This design was run with modified .lib files in place of the original ASAP7 PDK's. Gate delays, capacitances and power were changed (see the excerpt below), so these are not the results of the original ASAP7. The PDK's .lef, .gds and wire RC files are unchanged.

<file path="config.mk">
export PLATFORM = asap7
export DESIGN_NAME = sample_collect_16_flat
export DESIGN_NICKNAME = d
export VERILOG_FILES = /design/src/rtl/sample_collect_16_pkg.sv /design/src/rtl/sample_collect_16_if.sv /design/src/rtl/sample_collect_16.sv /design/src/flat_wrapper.sv
export SDC_FILE = /design/constraint.sdc
export NUM_CORES = 2
export LEC_CHECK = 0
export BUFFER_PORTS_ARGS = -buffer_cell BUFx2_ASAP7_75t_R
export CORE_ASPECT_RATIO = 1.25
export CORE_MARGIN = 2
export CORE_UTILIZATION = 40
export CORNER = TC
export CTS_BUF_LIST = BUFx8_ASAP7_75t_R
export CTS_CLUSTER_SIZE = 40
export DETAILED_ROUTE_END_ITERATION = 12
export SYNTH_ARGS = -nofsm -noshare
export SYNTH_HDL_FRONTEND = slang
export SYNTH_SLANG_ARGS = --single-unit
export TC_NLDM_LIB_FILES = /design/modified/asap7sc7p5t_AO_RVT_TT_nldm_211120.lib /design/modified/asap7sc7p5t_INVBUF_RVT_TT_nldm_220122.lib /design/modified/asap7sc7p5t_OA_RVT_TT_nldm_211120.lib /design/modified/asap7sc7p5t_SIMPLE_RVT_TT_nldm_211120.lib /design/modified/asap7sc7p5t_SEQ_RVT_TT_nldm_220123.lib
</file>
<file path="constraint.sdc">
# times in ps, capacitances in fF
create_clock -name clk -period 311 [get_ports clk]
set_clock_uncertainty 5 [all_clocks]
set_input_delay 46.65 -clock clk [delete_from_list [all_inputs] [get_ports clk]]
set_output_delay 46.65 -clock clk [all_outputs]
set_load 5 [all_outputs]
</file>
<file path="src/rtl/sample_collect_16_pkg.sv">
// Shared constants and helpers for the 16-slot sample collector.
package sample_collect_16_pkg;

    localparam int N_SLOTS = 16;
    localparam int IDX_W   = 4;
    localparam int CNT_W   = 5;

    // Keep mask for a frame of len real samples: bit i set when i < len.
    function automatic logic [N_SLOTS-1:0] slot_mask(input logic [CNT_W-1:0] len);
        logic [N_SLOTS-1:0] mask;
        mask = '0;
        for (int i = 0; i < N_SLOTS; i++) begin
            mask[i] = (CNT_W'(i) < len);
        end
        return mask;
    endfunction

endpackage

</file>
<file path="src/rtl/sample_collect_16_if.sv">
// Sample stream in, parallel frame out; master drives samples, slave is the collector.
interface sample_collect_16_if
    import sample_collect_16_pkg::*;
#(
    parameter int W = 32
);

    logic                   s_valid;
    logic                   s_ready;
    logic [W-1:0]           s_data;
    logic                   s_last;
    logic                   m_valid;
    logic                   m_ready;
    logic [N_SLOTS*W-1:0]   m_data;
    logic [CNT_W-1:0]       m_count;

    modport master (
        output s_valid, s_data, s_last, m_ready,
        input  s_ready, m_valid, m_data, m_count
    );

    modport slave (
        input  s_valid, s_data, s_last, m_ready,
        output s_ready, m_valid, m_data, m_count
    );

endinterface

</file>
<file path="src/rtl/sample_collect_16.sv">
// Packs a W-bit sample stream into 16-slot frames using a fill bank and a held output bank.
module sample_collect_16
    import sample_collect_16_pkg::*;
#(
    parameter int           W   = 32,
    parameter logic [W-1:0] PAD = {W{1'b0}}
) (
    input  logic                 clk,
    input  logic                 reset_b,
    sample_collect_16_if.slave   bus
);

    logic [W-1:0]          fill [N_SLOTS];
    logic [IDX_W-1:0]      wr_idx;
    logic                  fill_full;
    logic [CNT_W-1:0]      pend_len;
    logic                  m_valid_q;
    logic [N_SLOTS*W-1:0]  m_data_q;
    logic [CNT_W-1:0]      m_count_q;

    logic                  accept;
    logic                  complete;
    logic                  out_free;
    logic [CNT_W-1:0]      cur_len;
    logic [CNT_W-1:0]      len_sel;
    logic [N_SLOTS-1:0]    keep;
    logic [W-1:0]          slot;
    logic [N_SLOTS*W-1:0]  frame_next;

    assign accept   = bus.s_valid && !fill_full;
    assign complete = accept && ((wr_idx == IDX_W'(N_SLOTS - 1)) || bus.s_last);
    assign out_free = !m_valid_q || bus.m_ready;
    assign cur_len  = CNT_W'(wr_idx) + CNT_W'(1);
    assign len_sel  = fill_full ? pend_len : cur_len;

    assign bus.s_ready = !fill_full;
    assign bus.m_valid = m_valid_q;
    assign bus.m_data  = m_data_q;
    assign bus.m_count = m_count_q;

    // The incoming sample is merged in only on a direct completion; a drained bank is already complete.
    always_comb begin
        frame_next = '0;
        slot       = '0;
        keep       = slot_mask(len_sel);
        for (int i = 0; i < N_SLOTS; i++) begin
            slot = fill[i];
            if (!fill_full && (IDX_W'(i) == wr_idx)) begin
                slot = bus.s_data;
            end
            frame_next[i*W +: W] = keep[i] ? slot : PAD;
        end
    end

    always_ff @(posedge clk or negedge reset_b) begin
        if (!reset_b) begin
            for (int i = 0; i < N_SLOTS; i++) begin
                fill[i] <= '0;
            end
            wr_idx    <= '0;
            fill_full <= 1'b0;
            pend_len  <= '0;
            m_valid_q <= 1'b0;
            m_data_q  <= '0;
            m_count_q <= '0;
        end else begin
            if (accept) begin
                fill[wr_idx] <= bus.s_data;
            end

            if (complete) begin
                if (out_free) begin
                    m_data_q  <= frame_next;
                    m_count_q <= cur_len;
                    m_valid_q <= 1'b1;
                    wr_idx    <= '0;
                end else begin
                    // Output bank still held: park the finished frame until it drains.
                    fill_full <= 1'b1;
                    pend_len  <= cur_len;
                end
            end else begin
                if (accept) begin
                    wr_idx <= wr_idx + IDX_W'(1);
                end
                if (m_valid_q && bus.m_ready) begin
                    if (fill_full) begin
                        m_data_q  <= frame_next;
                        m_count_q <= pend_len;
                        fill_full <= 1'b0;
                        wr_idx    <= '0;
                    end else begin
                        m_valid_q <= 1'b0;
                    end
                end
            end
        end
    end

endmodule

</file>
<file path="src/flat_wrapper.sv">
// flat-port wrapper written by rule: the top's interface ports become plain ports
module sample_collect_16_flat import sample_collect_16_pkg::*;
#(
    parameter int           W   = 32,
    parameter logic [W-1:0] PAD = {W{1'b0}}
)
  (clk, reset_b, bus_s_valid, bus_s_data, bus_s_last, bus_m_ready, bus_s_ready, bus_m_valid, bus_m_data, bus_m_count);
  sample_collect_16_if #(.W(W)) bus_i ();
  input  logic clk;
  input  logic reset_b;
  input wire logic [$bits(bus_i.s_valid)-1:0] bus_s_valid;
  input wire logic [$bits(bus_i.s_data)-1:0] bus_s_data;
  input wire logic [$bits(bus_i.s_last)-1:0] bus_s_last;
  input wire logic [$bits(bus_i.m_ready)-1:0] bus_m_ready;
  output wire logic [$bits(bus_i.s_ready)-1:0] bus_s_ready;
  output wire logic [$bits(bus_i.m_valid)-1:0] bus_m_valid;
  output wire logic [$bits(bus_i.m_data)-1:0] bus_m_data;
  output wire logic [$bits(bus_i.m_count)-1:0] bus_m_count;
  assign bus_i.s_valid = bus_s_valid;
  assign bus_i.s_data = bus_s_data;
  assign bus_i.s_last = bus_s_last;
  assign bus_i.m_ready = bus_m_ready;
  assign bus_s_ready = bus_i.s_ready;
  assign bus_m_valid = bus_i.m_valid;
  assign bus_m_data = bus_i.m_data;
  assign bus_m_count = bus_i.m_count;
  sample_collect_16 #(.W(W), .PAD(PAD)) u_core (.clk(clk), .reset_b(reset_b), .bus(bus_i));
endmodule
</file>
<file path="asap7_excerpts/config.mk">
# Some lines of asap7/config.mk
# A value set with ?= is a default, which the design's own settings replace.
export DONT_USE_CELLS          = *x1p*_ASAP7* *xp*_ASAP7*
export DONT_USE_CELLS          += SDF* ICG*
export PLACE_DENSITY ?= 0.60
export MIN_ROUTING_LAYER       ?= M2
export MIN_CLK_ROUTING_LAYER   ?= M4
export MAX_ROUTING_LAYER       ?= M7
</file>
<file path="asap7_excerpts/tech.lef">
# Some lines of asap7/lef/asap7_tech_1x_201209.lef
LAYER M2
  TYPE ROUTING ;
  DIRECTION HORIZONTAL ;
  WIDTH 0.018 ;
  PITCH 0.045 0.036 ;
END M2
LAYER M3
  TYPE ROUTING ;
  DIRECTION VERTICAL ;
  PITCH 0.036 ;
  WIDTH 0.018 ;
END M3
LAYER M4
  TYPE ROUTING ;
  DIRECTION HORIZONTAL ;
  PITCH 0.048 ;
  WIDTH 0.024 ;
END M4
LAYER M5
  TYPE ROUTING ;
  DIRECTION VERTICAL ;
  PITCH 0.048 ;
  WIDTH 0.024 ;
END M5
LAYER M6
  TYPE ROUTING ;
  DIRECTION HORIZONTAL ;
  PITCH 0.064 ;
  WIDTH 0.032 ;
END M6
LAYER M7
  TYPE ROUTING ;
  DIRECTION VERTICAL ;
  PITCH 0.064 ;
  WIDTH 0.032 ;
  TYPE ROUTING ;
  DIRECTION VERTICAL ;
END M7
# Some lines of asap7/lef/asap7sc7p5t_28_R_1x_220121a.lef
SITE asap7sc7p5t
  CLASS CORE ;
  SIZE 0.054 BY 0.270 ;
END asap7sc7p5t
</file>
<file path="asap7_excerpts/setRC.tcl">
# Some lines of asap7/setRC.tcl
# Resistance in kohm and capacitance in fF, per um of wire. Final timing uses extracted values instead.
set_layer_rc -layer M2 -resistance 4.62311E-02 -capacitance 1.84542E-01
set_layer_rc -layer M3 -resistance 3.63251E-02 -capacitance 1.53955E-01
set_layer_rc -layer M4 -resistance 2.03083E-02 -capacitance 1.89434E-01
set_layer_rc -layer M5 -resistance 1.93005E-02 -capacitance 1.71593E-01
set_layer_rc -layer M6 -resistance 1.18619E-02 -capacitance 1.76146E-01
set_layer_rc -layer M7 -resistance 1.25311E-02 -capacitance 1.47030E-01
set_wire_rc -signal -resistance 3.23151E-02 -capacitance 1.73323E-01
set_wire_rc -clock -resistance 5.13971E-02 -capacitance 1.44549E-01
</file>
<file path="asap7_excerpts/modified/cells.lib">
/* Modified .lib (not the original ASAP7 values) */
/* Excerpt of the modified library that the flow read. It holds, for a selection of cell families,
   the type with the most instances after synthesis. It also covers part of the worst setup path
   after synthesis. Some of that path's arcs have their delay table, with only the index points near
   the path's slews and loads. Of an arc's conditions, only those that set its delay on the path are
   kept. Further tables are examples, with their first few index points only. All files have the
   units and conditions of the first. Other cells, attributes and tables are omitted. */
/* /design/modified/asap7sc7p5t_AO_RVT_TT_nldm_211120.lib (modified) */
library (asap7sc7p5t_AO_RVT_TT_nldm_211120) {
  delay_model : table_lookup;
  capacitive_load_unit (1,ff);
  leakage_power_unit : "1pW";
  time_unit : "1ps";
  voltage_unit : "1V";
  input_threshold_pct_fall : 50;
  input_threshold_pct_rise : 50;
  nom_voltage : 0.7;
  output_threshold_pct_fall : 50;
  output_threshold_pct_rise : 50;
  slew_lower_threshold_pct_fall : 10;
  slew_lower_threshold_pct_rise : 10;
  slew_upper_threshold_pct_fall : 90;
  slew_upper_threshold_pct_rise : 90;
  lu_table_template (delay_template_7x7_x1) {
    variable_1 : input_net_transition;
    variable_2 : total_output_net_capacitance;
  }
  power_lut_template (power_template_7x7_x1) {
    variable_1 : input_transition_time;
    variable_2 : total_output_net_capacitance;
  }
  cell (AO21x1_ASAP7_75t_R) {
    area : 0.08748;
    leakage_power () {
      value : 246.306;
    }
    pin (Y) {
      direction : output;
      function : "(A1 * A2) + (B)";
      internal_power () {
        related_pin : "B";
        when : "(!A1 * !A2)";
        rise_power (power_template_7x7_x1) {
          index_1 ("5, 10");
          index_2 ("0.72, 1.44, 2.88");
          values ( \
            "0.0990506, 0.103023, 0.106276", \
            "0.0949738, 0.0987223, 0.102094" \
          );
        }
      }
    }
    pin (A1) {
      direction : input;
      capacitance : 0.639429;
    }
    pin (A2) {
      direction : input;
      capacitance : 0.655523;
    }
    pin (B) {
      direction : input;
      capacitance : 0.656348;
    }
  }
  cell (AO31x2_ASAP7_75t_R) {
    area : 0.23328;
    pin (Y) {
      direction : output;
      function : "(A1 * A2 * A3) + (B)";
      timing () {
        related_pin : "A1";
        timing_sense : positive_unate;
        timing_type : combinational;
        cell_fall (delay_template_7x7_x1) {
          index_1 ("10, 20");
          index_2 ("5.76, 11.52, 23.04");
          values ( \
            "18.8743, 25.4297, 38.2269", \
            "20.5104, 27.0652, 39.8569" \
          );
        }
      }
    }
    pin (A1) {
      direction : input;
      capacitance : 1.27369;
    }
    pin (A2) {
      direction : input;
      capacitance : 1.18558;
    }
    pin (A3) {
      direction : input;
      capacitance : 1.17375;
    }
    pin (B) {
      direction : input;
      capacitance : 1.04854;
    }
  }
}
/* /design/modified/asap7sc7p5t_INVBUF_RVT_TT_nldm_220122.lib (modified) */
library (asap7sc7p5t_INVBUF_RVT_TT_nldm_211120) {
  lu_table_template (delay_template_7x7_x1) {
    variable_1 : input_net_transition;
    variable_2 : total_output_net_capacitance;
  }
  cell (BUFx2_ASAP7_75t_R) {
    area : 0.0729;
    leakage_power () {
      value : 227.831;
    }
    pin (Y) {
      direction : output;
      function : "A";
    }
    pin (A) {
      direction : input;
      capacitance : 0.65182;
    }
  }
  cell (BUFx3_ASAP7_75t_R) {
    area : 0.08748;
    pin (Y) {
      direction : output;
      function : "A";
      timing () {
        related_pin : "A";
        timing_sense : positive_unate;
        timing_type : combinational;
        cell_fall (delay_template_7x7_x1) {
          index_1 ("10, 20");
          index_2 ("5.76, 11.52");
          values ( \
            "14.1077, 17.9778", \
            "16.2242, 19.9961" \
          );
        }
      }
    }
    pin (A) {
      direction : input;
      capacitance : 0.7681;
    }
  }
  cell (BUFx6f_ASAP7_75t_R) {
    area : 0.1458;
    pin (Y) {
      direction : output;
      function : "A";
      timing () {
        related_pin : "A";
        timing_sense : positive_unate;
        timing_type : combinational;
        cell_fall (delay_template_7x7_x1) {
          index_1 ("10, 20");
          index_2 ("2.88, 5.76, 11.52");
          values ( \
            "10.2578, 11.563, 13.7481", \
            "12.331, 13.6178, 15.8031" \
          );
        }
      }
    }
    pin (A) {
      direction : input;
      capacitance : 1.4675;
    }
  }
  cell (INVx1_ASAP7_75t_R) {
    area : 0.04374;
    leakage_power () {
      value : 84.9236;
    }
    pin (Y) {
      direction : output;
      function : "!A";
      timing () {
        related_pin : "A";
        timing_sense : negative_unate;
        timing_type : combinational;
        cell_rise (delay_template_7x7_x1) {
          index_1 ("5, 10");
          index_2 ("0.72, 1.44, 2.88");
          values ( \
            "7.59787, 10.8254, 17.1331", \
            "9.5693, 12.7775, 19.0442" \
          );
        }
      }
    }
    pin (A) {
      direction : input;
      capacitance : 0.812106;
    }
  }
}
/* /design/modified/asap7sc7p5t_OA_RVT_TT_nldm_211120.lib (modified) */
library (asap7sc7p5t_OA_RVT_TT_nldm_211120) {
  lu_table_template (delay_template_7x7_x1) {
    variable_1 : input_net_transition;
    variable_2 : total_output_net_capacitance;
  }
  cell (OAI22x1_ASAP7_75t_R) {
    area : 0.1458;
    leakage_power () {
      value : 207.614;
    }
    pin (Y) {
      direction : output;
      function : "(!A1 * !A2) + (!B1 * !B2)";
      timing () {
        related_pin : "B1";
        timing_sense : negative_unate;
        timing_type : combinational;
        when : "(A1 * A2 * !B2)";
        cell_rise (delay_template_7x7_x1) {
          index_1 ("5, 10");
          index_2 ("0.72, 1.44");
          values ( \
            "8.02487, 9.89802", \
            "8.90842, 10.7864" \
          );
        }
      }
    }
    pin (A1) {
      direction : input;
      capacitance : 1.09168;
    }
    pin (A2) {
      direction : input;
      capacitance : 1.23236;
    }
    pin (B1) {
      direction : input;
      capacitance : 0.998323;
    }
    pin (B2) {
      direction : input;
      capacitance : 1.14423;
    }
  }
}
/* /design/modified/asap7sc7p5t_SIMPLE_RVT_TT_nldm_211120.lib (modified) */
library (asap7sc7p5t_SIMPLE_RVT_TT_nldm_211120) {
  lu_table_template (delay_template_7x7_x1) {
    variable_1 : input_net_transition;
    variable_2 : total_output_net_capacitance;
  }
  power_lut_template (power_template_7x7_x1) {
    variable_1 : input_transition_time;
    variable_2 : total_output_net_capacitance;
  }
  cell (AND4x1_ASAP7_75t_R) {
    area : 0.10206;
    leakage_power () {
      value : 179.649;
    }
    pin (Y) {
      direction : output;
      function : "(A * B * C * D)";
      timing () {
        related_pin : "A";
        timing_sense : positive_unate;
        timing_type : combinational;
        cell_rise (delay_template_7x7_x1) {
          index_1 ("5, 10, 20");
          index_2 ("0.72, 1.44");
          values ( \
            "16.6422, 19.2489", \
            "17.3555, 19.9845", \
            "19.0068, 21.6107" \
          );
        }
      }
    }
    pin (A) {
      direction : input;
      capacitance : 0.725436;
    }
    pin (B) {
      direction : input;
      capacitance : 0.674076;
    }
    pin (C) {
      direction : input;
      capacitance : 0.670151;
    }
    pin (D) {
      direction : input;
      capacitance : 0.69269;
    }
  }
  cell (NAND2x1_ASAP7_75t_R) {
    area : 0.08748;
    leakage_power () {
      value : 163.312;
    }
    pin (Y) {
      direction : output;
      function : "(!A) + (!B)";
      timing () {
        related_pin : "A";
        timing_sense : negative_unate;
        timing_type : combinational;
        cell_rise (delay_template_7x7_x1) {
          index_1 ("5, 10");
          index_2 ("0.72, 1.44, 2.88");
          values ( \
            "9.75447, 12.5408, 17.9754", \
            "11.3669, 14.2448, 19.6612" \
          );
        }
      }
    }
    pin (A) {
      direction : input;
      capacitance : 1.23773;
    }
    pin (B) {
      direction : input;
      capacitance : 1.23791;
    }
  }
  cell (NOR2x1_ASAP7_75t_R) {
    area : 0.08748;
    leakage_power () {
      value : 153.457;
    }
    pin (Y) {
      direction : output;
      function : "(!A * !B)";
      timing () {
        related_pin : "A";
        timing_sense : negative_unate;
        timing_type : combinational;
        cell_rise (delay_template_7x7_x1) {
          index_1 ("5, 10, 20");
          index_2 ("0.72, 1.44");
          values ( \
            "10.0658, 13.1087", \
            "11.6966, 14.7635", \
            "14.2857, 17.6984" \
          );
        }
      }
      internal_power () {
        related_pin : "B";
        rise_power (power_template_7x7_x1) {
          index_1 ("5, 10, 20");
          index_2 ("0.72, 1.44");
          values ( \
            "0.161938, 0.165111", \
            "0.156803, 0.161687", \
            "0.153278, 0.15588" \
          );
        }
      }
    }
    pin (A) {
      direction : input;
      capacitance : 1.23167;
    }
    pin (B) {
      direction : input;
      capacitance : 1.25113;
    }
  }
  cell (OR2x2_ASAP7_75t_R) {
    area : 0.08748;
    leakage_power () {
      value : 217.77;
    }
    pin (Y) {
      direction : output;
      function : "(A) + (B)";
    }
    pin (A) {
      direction : input;
      capacitance : 0.476314;
    }
    pin (B) {
      direction : input;
      capacitance : 0.489518;
    }
  }
  cell (OR2x6_ASAP7_75t_R) {
    area : 0.17496;
    pin (Y) {
      direction : output;
      function : "(A) + (B)";
      timing () {
        related_pin : "B";
        timing_sense : positive_unate;
        timing_type : combinational;
        cell_fall (delay_template_7x7_x1) {
          index_1 ("40, 80");
          index_2 ("2.88, 5.76, 11.52");
          values ( \
            "35.0071, 37.8906, 42.5072", \
            "42.5803, 45.6259, 50.4382" \
          );
        }
      }
    }
    pin (A) {
      direction : input;
      capacitance : 0.955754;
    }
    pin (B) {
      direction : input;
      capacitance : 0.942745;
    }
  }
  cell (OR3x1_ASAP7_75t_R) {
    area : 0.08748;
    pin (Y) {
      direction : output;
      function : "(A) + (B) + (C)";
      timing () {
        related_pin : "A";
        timing_sense : positive_unate;
        timing_type : combinational;
        cell_fall (delay_template_7x7_x1) {
          index_1 ("10, 20");
          index_2 ("0.72, 1.44");
          values ( \
            "27.0535, 30.6851", \
            "29.9525, 33.5753" \
          );
        }
      }
    }
    pin (A) {
      direction : input;
      capacitance : 0.556018;
    }
    pin (B) {
      direction : input;
      capacitance : 0.519878;
    }
    pin (C) {
      direction : input;
      capacitance : 0.520147;
    }
  }
  cell (TIEHIx1_ASAP7_75t_R) {
    area : 0.04374;
    leakage_power () {
      value : 0.859296;
    }
    pin (H) {
      direction : output;
      function : "1";
    }
  }
  cell (XNOR2x2_ASAP7_75t_R) {
    area : 0.16038;
    leakage_power () {
      value : 267.287;
    }
    pin (Y) {
      direction : output;
      function : "(A * B) + (!A * !B)";
      timing () {
        related_pin : "A";
        timing_sense : positive_unate;
        timing_type : combinational;
        when : "B";
        cell_rise (delay_template_7x7_x1) {
          index_1 ("5, 10, 20");
          index_2 ("1.44, 2.88");
          values ( \
            "16.3112, 19.0639", \
            "17.1712, 19.9236", \
            "18.8458, 21.589" \
          );
        }
      }
    }
    pin (A) {
      direction : input;
      capacitance : 0.87539;
    }
    pin (B) {
      direction : input;
      capacitance : 0.846313;
    }
  }
}
/* /design/modified/asap7sc7p5t_SEQ_RVT_TT_nldm_220123.lib (modified) */
library (asap7sc7p5t_SEQ_RVT_TT_nldm_220123) {
  lu_table_template (delay_template_7x7) {
    variable_1 : input_net_transition;
    variable_2 : total_output_net_capacitance;
  }
  power_lut_template (passive_power_template_7x1) {
    variable_1 : input_transition_time;
  }
  cell (DFFASRHQNx1_ASAP7_75t_R) {
    area : 0.37908;
    leakage_power () {
      value : 470.345;
    }
    pin (QN) {
      direction : output;
      function : "IQN";
      timing () {
        related_pin : "CLK";
        timing_sense : non_unate;
        timing_type : rising_edge;
        cell_fall (delay_template_7x7) {
          index_1 ("5, 10, 20");
          index_2 ("5.76, 11.52, 23.04");
          values ( \
            "56.4517, 71.582, 98.7259", \
            "57.6621, 72.7958, 99.9369", \
            "60.0164, 75.1513, 102.293" \
          );
        }
      }
    }
    pin (CLK) {
      direction : input;
      capacitance : 0.55085;
      internal_power () {
        when : "(!D * !RESETN * !SETN * !QN)";
        rise_power (passive_power_template_7x1) {
          index_1 ("5, 10, 20");
          values ( \
            "0.19225, 0.190158, 0.186644" \
          );
        }
      }
    }
    pin (D) {
      direction : input;
      capacitance : 0.668398;
    }
    pin (RESETN) {
      direction : input;
      capacitance : 0.88035;
    }
    pin (SETN) {
      direction : input;
      capacitance : 1.28455;
    }
    ff (IQN,IQNN) {
      clear : "!SETN";
      clocked_on : "CLK";
      next_state : "!D";
      preset : "!RESETN";
    }
  }
}
</file>
Results with the modified .lib:
# [Yosys cells after proc, flatten, opt, wreduce, memory -nomap -nowiden]
# Index checks and enable logic that the tools add are counted.
[word_totals] ff_bits=1040 out_inout_bits=519 input_bits=37
[classes] bitwise_logic=2 muxes=56 order_cmp=18 n_addsub=2 n_eq_ne=19 n_reduce_logical=31
[op_table] cell="two-way mux 512 bit" count=4
[op_table] cell="two-way mux 32 bit" count=33
[op_table] cell="bitwise mux 512 bit" count=1
[op_table] cell="demux 32 bit (select 4 bit)" count=1
[op_table] cell="< comparator 4 x 5 -> 1 bit (first input constant)" count=8
[op_table] cell="equality test 4 bit (first input constant)" count=8
[op_table] cell="two-way mux 5 bit" count=5
[op_table] cell="logical AND 1 bit" count=20
[op_table] cell="< comparator 3 x 5 -> 1 bit (first input constant)" count=4
[op_table] cell="two-way mux 4 bit" count=5
[op_table] cell="equality test 3 x 4 -> 1 bit (first input constant)" count=4
[op_table] cell="< comparator 1 x 5 -> 1 bit (first input constant)" count=2
[op_table] cell="< comparator 2 x 5 -> 1 bit (first input constant)" count=2
[op_table] cell="equality test 2 x 4 -> 1 bit (first input constant)" count=2
[op_table] cell="two-way mux 1 bit" count=7
[op_table] cell="!= test 2 bit (second input constant)" count=3
[op_table] cell="AND reduction 3 bit" count=2
[op_table] cell="adder 4 x 1 -> 5 bit (second input constant)" count=1
[op_table] cell="greater-or-equal comparator 5 bit (second input constant)" count=1
[op_table] cell="< comparator 5 x 1 -> 1 bit (second input constant)" count=1
[op_table] cell="inverter 4 -> 5 bit" count=1
[op_table] cell="adder 4 x 1 -> 4 bit (second input constant)" count=1
[op_table] cell="equality test 1 x 4 -> 1 bit (first input constant)" count=1
[op_table] cell="equality test 4 bit (second input constant)" count=1
[op_table] cell="other kinds (6)" count=10

# [Longest topological paths before layout]
[depth] word_depth=7 ltp_mapped=9 ltp_nobuf=5

# [Worst setup path after synthesis]
# OpenSTA, ideal clock, no wires.
[synth_path] path_kind="reg-to-reg" start="register u_core.wr_idx[1]" end="register u_core.m_data_q[256], in the netlist u_core.bus.m_data[256]" t_required_ps=290.3 synth_period_minus_slack_ps=260.1 path_stages_with_launch=9 path_buffers=3 slack_ps=50.9 t_arrival_ps=239.5 path_cell_list="DFFASRHQNx1 OR2x6 OR5x1 BUFx3 AO31x2 OR3x1 BUFx3 BUFx6f OAI22x1"
[synth_between] elab_chain_cells=7 elab_cells_between_ends=18 cone_classes="add/sub (1); order compare (1); eq/ne (3); mux (7); reduce/logical (6)"
[synth_rtl] item="start: declaration" line="sample_collect_16.sv:14" source="logic [IDX_W-1:0] wr_idx;"
[synth_rtl] item="start signal: assignment" line="sample_collect_16.sv:84" source="wr_idx <= wr_idx + IDX_W'(1);"
[synth_rtl] item="adder 4 x 1 -> 5 bit or equality test 4 bit (tied branches)" line="sample_collect_16.sv:33, sample_collect_16.sv:48"
[synth_rtl] item="two-way mux 5 bit or logical AND 1 bit (tied branches)" line="sample_collect_16.sv:34, sample_collect_16.sv:48"
[synth_rtl] item="< comparator 4 x 5 -> 1 bit or two-way mux 32 bit (tied branches)" line="sample_collect_16_pkg.sv:13, sample_collect_16.sv:48"
[synth_rtl] item="two-way mux 32 bit" line="sample_collect_16.sv:51" source="frame_next[i*W +: W] = keep[i] ? slot : PAD;"
[synth_rtl] item="two-way mux 512 bit" line="sample_collect_16.sv:87" source="if (fill_full) begin"
[synth_rtl] item="two-way mux 512 bit" line="sample_collect_16.sv:86" source="if (m_valid_q && bus.m_ready) begin"
[synth_rtl] item="two-way mux 512 bit" line="sample_collect_16.sv:71" source="if (complete) begin"
[synth_rtl] item="end signal: assignment" line="sample_collect_16.sv:73" source="m_data_q <= frame_next;"
[synth_rtl] item="end signal: assignment" line="sample_collect_16.sv:88" source="m_data_q <= frame_next;"
[synth_rtl] item="end: declaration" line="sample_collect_16.sv:18" source="logic [N_SLOTS*W-1:0] m_data_q;"
# Several ways; a longest one is shown, not always the timed one. The select of a mux whose other input is x is not followed.
# A chain may end at the register's enable or synchronous reset.

# [Final worst setup path]
[layout_path] start="register u_core.wr_idx[1]" end="register u_core.fill[70] (netlist name)"
[layout_between] elab_chain_cells=6 elab_cells_between_ends=7 cone_classes="order compare (2); mux (3); bitwise (1); reduce/logical (1)"
[layout_rtl] item="inverter 4 -> 5 bit (not written as such) *" line="sample_collect_16.sv:68" source="fill[wr_idx] <= bus.s_data;"
[layout_rtl] item="greater-or-equal comparator 5 bit (not written as such) or < comparator 5 x 1 -> 1 bit (tied branches)" line="sample_collect_16.sv:68"
[layout_rtl] item="logical AND 1 bit (not written as such)" line="sample_collect_16.sv:68"
[layout_rtl] item="two-way mux 32 bit (not written as such)" line="sample_collect_16.sv:68"
[layout_rtl] item="demux 32 bit (select 4 bit) *" line="sample_collect_16.sv:68"
[layout_rtl] item="bitwise mux 512 bit *" line="sample_collect_16.sv:68"
[layout_rtl] item="end signal: indexed assignment" line="sample_collect_16.sv:68"
[layout_rtl] item="end: declaration" line="sample_collect_16.sv:13" source="logic [W-1:0] fill [N_SLOTS];"
# Every way passes the cells marked *; elsewhere a longest branch is shown, timed or not.

# [The excerpt's cells in the synthesized netlist]
[synth_cell_usage] cell_type="DFFASRHQNx1" count=1040 area_um2=394.243
[synth_cell_usage] cell_type="AO21x1" count=779 area_um2=68.147
[synth_cell_usage] cell_type="NOR2x1" count=682 area_um2=59.661
[synth_cell_usage] cell_type="INVx1" count=563 area_um2=24.626
[synth_cell_usage] cell_type="BUFx2" count=413 area_um2=30.108
[synth_cell_usage] cell_type="NAND2x1" count=300 area_um2=26.244
[synth_cell_usage] cell_type="OAI22x1" count=291 area_um2=42.428
[synth_cell_usage] cell_type="OR2x2" count=69 area_um2=6.036
[synth_cell_usage] cell_type="AND4x1" count=65 area_um2=6.634
[synth_cell_usage] cell_type="BUFx3" count=33 area_um2=2.887
[synth_cell_usage] cell_type="OR3x1" count=8 area_um2=0.700
[synth_cell_usage] cell_type="BUFx6f" count=4 area_um2=0.583
[synth_cell_usage] cell_type="AO31x2" count=3 area_um2=0.700
[synth_cell_usage] cell_type="XNOR2x2" count=2 area_um2=0.321
[synth_cell_usage] cell_type="OR2x6" count=1 area_um2=0.175
[synth_cell_usage] cell_type="TIEHIx1" count=1 area_um2=0.044
[synth_cell_usage] cell_type="other types (16)" count=530 area_um2=61.863
[synth_cell_usage] cell_type="total" count=4784 area_um2=725.399

# [Slew, load and delay along the worst setup path after synthesis]
# OpenSTA, ideal clock, no wires.
[synth_path_start] path_kind="reg-to-reg" launch_clk_at_ps=0.0
[synth_arcs] cell_type="DFFASRHQNx1" arc="CLK->QN" edges="rise->fall" in_slew_ps=0.0 fanout=7 load_fF=5.93 cell_delay_ps=55.7 t_out_ps=55.7
[synth_arcs] cell_type="OR2x6" arc="B->Y" edges="fall->fall" in_slew_ps=40.2 fanout=4 load_fF=2.51 cell_delay_ps=34.7 t_out_ps=90.4
[synth_arcs] cell_type="OR5x1" arc="E->Y" edges="fall->fall" in_slew_ps=11.5 fanout=1 load_fF=0.77 cell_delay_ps=47.6 t_out_ps=137.9
[synth_arcs] cell_type="BUFx3" arc="A->Y" edges="fall->fall" in_slew_ps=16.7 fanout=9 load_fF=6.15 cell_delay_ps=15.8 t_out_ps=153.7
[synth_arcs] cell_type="AO31x2" arc="A1->Y" edges="fall->fall" in_slew_ps=10.7 fanout=10 load_fF=6.08 cell_delay_ps=19.3 t_out_ps=173.1
[synth_arcs] cell_type="OR3x1" arc="A->Y" edges="fall->fall" in_slew_ps=16.7 fanout=1 load_fF=0.77 cell_delay_ps=29.2 t_out_ps=202.3
[synth_arcs] cell_type="BUFx3" arc="A->Y" edges="fall->fall" in_slew_ps=12.4 fanout=5 load_fF=6.53 cell_delay_ps=15.1 t_out_ps=217.4
[synth_arcs] cell_type="BUFx6f" arc="A->Y" edges="fall->fall" in_slew_ps=11.1 fanout=10 load_fF=9.98 cell_delay_ps=13.4 t_out_ps=230.8
[synth_arcs] cell_type="OAI22x1" arc="B1->Y" edges="fall->rise" in_slew_ps=9.3 fanout=1 load_fF=0.67 cell_delay_ps=8.6 t_out_ps=239.5
[synth_capture] t_arrival_ps=239.5 t_required_ps=290.3 slack_ps=50.9

Results with the modified .lib:
==> out/results.md <==
| Step | Parameter | Reported |
|:---|:---|:---|
| die | Core region area | 1800 um2 |
| synthesis | Count of synthesis-stage warnings from yosys | 1 |
| placement | Total half-perimeter wirelength after legalization and detailed placement | 13.8 mm |
| timing | Final Cycle Share | 96.8% |
| critical path | Kind of critical path | reg2reg |
| critical path | Capture instance of the worst register-to-register path | u_core.fill[70]$_DFFE_PN0P_ |
| clock tree | Clock transition at the registers of the reported paths | 11 ps |
| critical path | Worst-path maximum fanout | 22 |
| synthesis | Avg Cell Area, Syn | 0.152 um2 |
| clock tree | Largest buffer count on any clock path | 3 |
| timing | Count of final max-slew check failures | 0 |
| clock tree | Post-CTS setup repair buffer count | 0 |
| clock tree | CTS Buf Count | 112 |
| clock tree | Root cell of the clock tree | BUFx8_ASAP7_75t_R |
| synthesis | Largest family of logic cells by synthesized area | compound AO/OA/AOI/OAI gates |
| die | Y dimension of the die | 51.6 um |
| layout | Footprint of the multi-input gates | 273 um2 |
| worst hold path | Class of the tightest hold or removal check | in2async |
| synthesis | Post-synth design cell area | 725 um2 |
| synthesis | Synthesized netlist cell count | 4784 |
| synthesis | Fraction of synthesized cell area in xor and xnor cells | 0.0442% |
| die | Initial Util | 40.4% |
| grt | Pin count of the biggest net entering global routing | 97 |
| power | Total Power Consumption | 15.2 mW |
| critical path | Critical Path RT | 360 ps |
| synthesis | Number of distinct library cells after synthesis | 32 |
| power | Share of power burned in registers | 33.9% |
| run status | Outcome | completed |
| grt | Total congestion overflow after global routing | 0 |
| routing | Pre-Repair DR Iteration Count | 4 |
| synthesis | Top-count cell post-synth | DFFASRHQNx1_ASAP7_75t_R |
| critical path | RR Startpoint | u_core.wr_idx[1]$_DFFE_PN0P_ |
| grt | Wire length of the first global-routing pass | 28.0 mm |
| synthesis | Synthesized flop and latch total | 1040 |
| die | I/O pin count | 556 |
| grt | Total routing usage reported by global routing | 10.3% |
| timing | Worst max-slew margin expressed relative to the limit | 39.1% |
| routing | Initial DRC Count | 1340 |
| die | Std cell rows | 175 |
| clock tree | Resized cells post-CTS | 0 |
| timing | Achievable frequency | 3320 MHz |
| synthesis | Leading register cell type out of synthesis | DFFASRHQNx1_ASAP7_75t_R |
| layout | Synthesis-to-layout area growth | 16.4% |
| clock tree | Post-CTS Hold Fix Bufs | 8 |
| power | Static leakage power | 950 nW |
| grt | Vias in the first global route | 43800 |
| synthesis | Area share of the leading cell type in the synthesized netlist | 54.3% |
| critical path | R2R depth | 7 |
| critical path | Critical path launch point type | register |
| timing | Worst Max-Slew Pin Slew | 195 ps |
| layout | Sequential Area | 394 um2 |
| power | Switching power total | 7.80 mW |
| clock tree | Clock tree from TritonCTS | built |
| synthesis | Post-synthesis sequential area ratio | 54.3% |
| power | Peak ir drop on the vdd network | 9280 uV |
| synthesis | Top area cells in the synthesized netlist | DFFASRHQNx1_ASAP7_75t_R 54%, AO21x1_ASAP7_75t_R 9.4%, NOR2x1_ASAP7_75t_R 8.2% |
| power | Internal power of the cells | 7.41 mW |
| synthesis | Post-synthesis compound-gate area fraction | 22.8% |
| synthesis | Simple-gate share of the synthesized area | 14.7% |
| job | Max Cap Violations | 0 |
| power | Power density cells | 18000 nW/um2 |
| layout | Filler cells | 9140 |
| routing | DRC Markers | 0 |
| routing | Number of routed nets with antenna violations | 0 |
| die | Width of the chip | 42.1 um |
| power | Power share of the clock group | 16.4% |
| timing | Setup repair after global routing missed its margin | no |
| power | Switching part of the total power | 51.3% |
| critical path | Sort of element at the end of the critical path | register |
| synthesis | Synth top cells by count | 1040 x DFFASRHQNx1_ASAP7_75t_R, 779 x AO21x1_ASAP7_75t_R, 682 x NOR2x1_ASAP7_75t_R |
| synthesis | Area leader, netlist | DFFASRHQNx1_ASAP7_75t_R |
| timing | Final critical path time including I/O delays and setup | 301 ps |
| critical path | Worst setup slack for register-to-register paths | 10 ps |
| placement | GPL Wtd Cong | 0.565 |
| critical path | Arrival @ worst endpoint | 350 ps |
| clock tree | Sinks on Clock Net | 1040 |
| power | Part of the power in combinational logic | 49.7% |
| routing | Via total after detailed routing | 50600 |
| timing | Summed negative setup slack over all endpoints | 0 ps |
| routing | Detailed-route wire length per cell | 2.82 um |
| synthesis | Adder-cell area share of the yosys netlist | 0% |
| placement | Count of input and output buffers | 555 |
| die | Die footprint | 2170 um2 |
| layout | Number of diodes added for antenna fixing | 0 |
| layout | Share of the core filled with cells in the final layout | 47.0% |
| routing | Post-detailed-routing wire length | 19.2 mm |
| layout | Number of nets in the layout | 6323 |
| clock tree | Clock insertion delay at the later pin of the skew report | 64 ps |
| synthesis | Share of synthesized registers carrying an async set or reset | 100% |
| timing | Count of final hold-check violations | 0 |
| routing | Post-DR vias/cell | 7.43 |
| layout | Ratio of cells with drive above 1 in the final layout | 21.3% |
| timing | Count of endpoints failing setup in the final report | 0 |
| clock tree | H-tree depth | 3 |
==> cell type report <==
type | instances | share of cell area, %
inverter | 565 | 2.93
multi-input combinational | 2727 | 32.3
tie | 1040 | 5.39
clock buffer | 140 | 2.90
sequential | 1040 | 46.7
clock inverter | 58 | 0.337
tap | 438 | 1.51
timing repair buffer | 800 | 7.97
==> per-layer routing <==
metal  GRT usage, %  wire, um  share of wire, %
M2             24.7      7310                38
M3             20.4      9230                48
M4             3.55      2220                12
M5             1.84       468               2.4
M6                0         7             0.036
M7                0         0                 0
==> placed cells by master (no fill, tap or decap), drive strengths merged, types with 7 or more instances in the layout <==
cell / count
DFFASRHQN: 1040
TIEHI: 1040
BUF: 940
AO21: 779
NOR2: 693
INV: 623
NAND2: 300
OAI22: 291
OA211: 137
OA21: 136
AO22: 128
OR2: 70
AND4: 65
AND2: 39
AO221: 33
OAI21: 10
OR3: 8
AOI21: 8
OR4: 7
==> state kept, by name, summed over array words and instances (netlist names) <==
| name | cells |
|---|---|
| u_core.pend_len | 5 |
| u_core.wr_idx | 4 |
| u_core.fill | 512 |
| u_core.bus.m_count | 5 |
| u_core.bus.m_valid | 1 |
| u_core.bus.m_data | 512 |
| u_core.fill_full | 1 |
==> critical path: stages, from the launching register on <==
cell and delay (ps):
DFFASRHQNx1_ASAP7_75t_R 43, BUFx3_ASAP7_75t_R 22, INVx1_ASAP7_75t_R 27, OR5x1_ASAP7_75t_R 77
NOR2x2_ASAP7_75t_R 54, BUFx6f_ASAP7_75t_R 24, NOR2x1_ASAP7_75t_R 15, AO21x1_ASAP7_75t_R 16
==> worst max path at each step <==
stage / from / end / slack (ps)
floorplan: u_core.wr_idx[1]$_DFFE_PN0P_ / u_core.bus.m_data[256]$_DFFE_PN0P_ / 51
global placement: bus_s_valid / u_core.bus.m_data[266]$_DFFE_PN0P_ / 17
detailed placement: bus_s_valid / u_core.bus.m_data[265]$_DFFE_PN0P_ / 14
CTS: u_core.wr_idx[1]$_DFFE_PN0P_ / u_core.bus.m_data[264]$_DFFE_PN0P_ / 15
global route: u_core.wr_idx[1]$_DFFE_PN0P_ / u_core.fill[70]$_DFFE_PN0P_ / 3
finish: u_core.wr_idx[1]$_DFFE_PN0P_ / u_core.fill[70]$_DFFE_PN0P_ / 10
==> cells by family (layout without fill, tap and decap cells) <==
family / Yosys count / after routing
XOR/XNOR: 2 / 2
flip-flops: 1040 / 1040
other: 1 / 1040
AND/OR/NAND/NOR: 1197 / 1197
buffers and inverters: 1016 / 1563
AO/OA/AOI/OAI: 1528 / 1528
==> power groups by stage <==
stage	logic [mW]	registers (mW)	clock network, mW
2_1_floorplan	6.03	5.04	0
3_3_place_gp	7.56	5.18	0
3_5_place_dp	7.60	5.19	0
4_1_cts	7.63	5.16	2.53
5_1_grt	7.93	5.24	2.65
6_report	7.55	5.16	2.49
==> stage by stage <==
| stage | hold WS, ps | setup slack [ps] | instance area, um2 | instances |
|---|---|---|---|---|
| finish | 8.45 | 9.99 | 845 | 6808 |
| global route | 6.05 | 3.24 | 845 | 6808 |
| CTS | 0.200 | 15.1 | 845 | 6808 |
| detailed placement | 34.0 | 13.7 | 817 | 6602 |
| global placement | 33.9 | 17.1 | 817 | 6602 |
| floorplan | 26.8 | 50.9 | 771 | 5823 |
No activity file was read; power rests on OpenSTA's default activity.
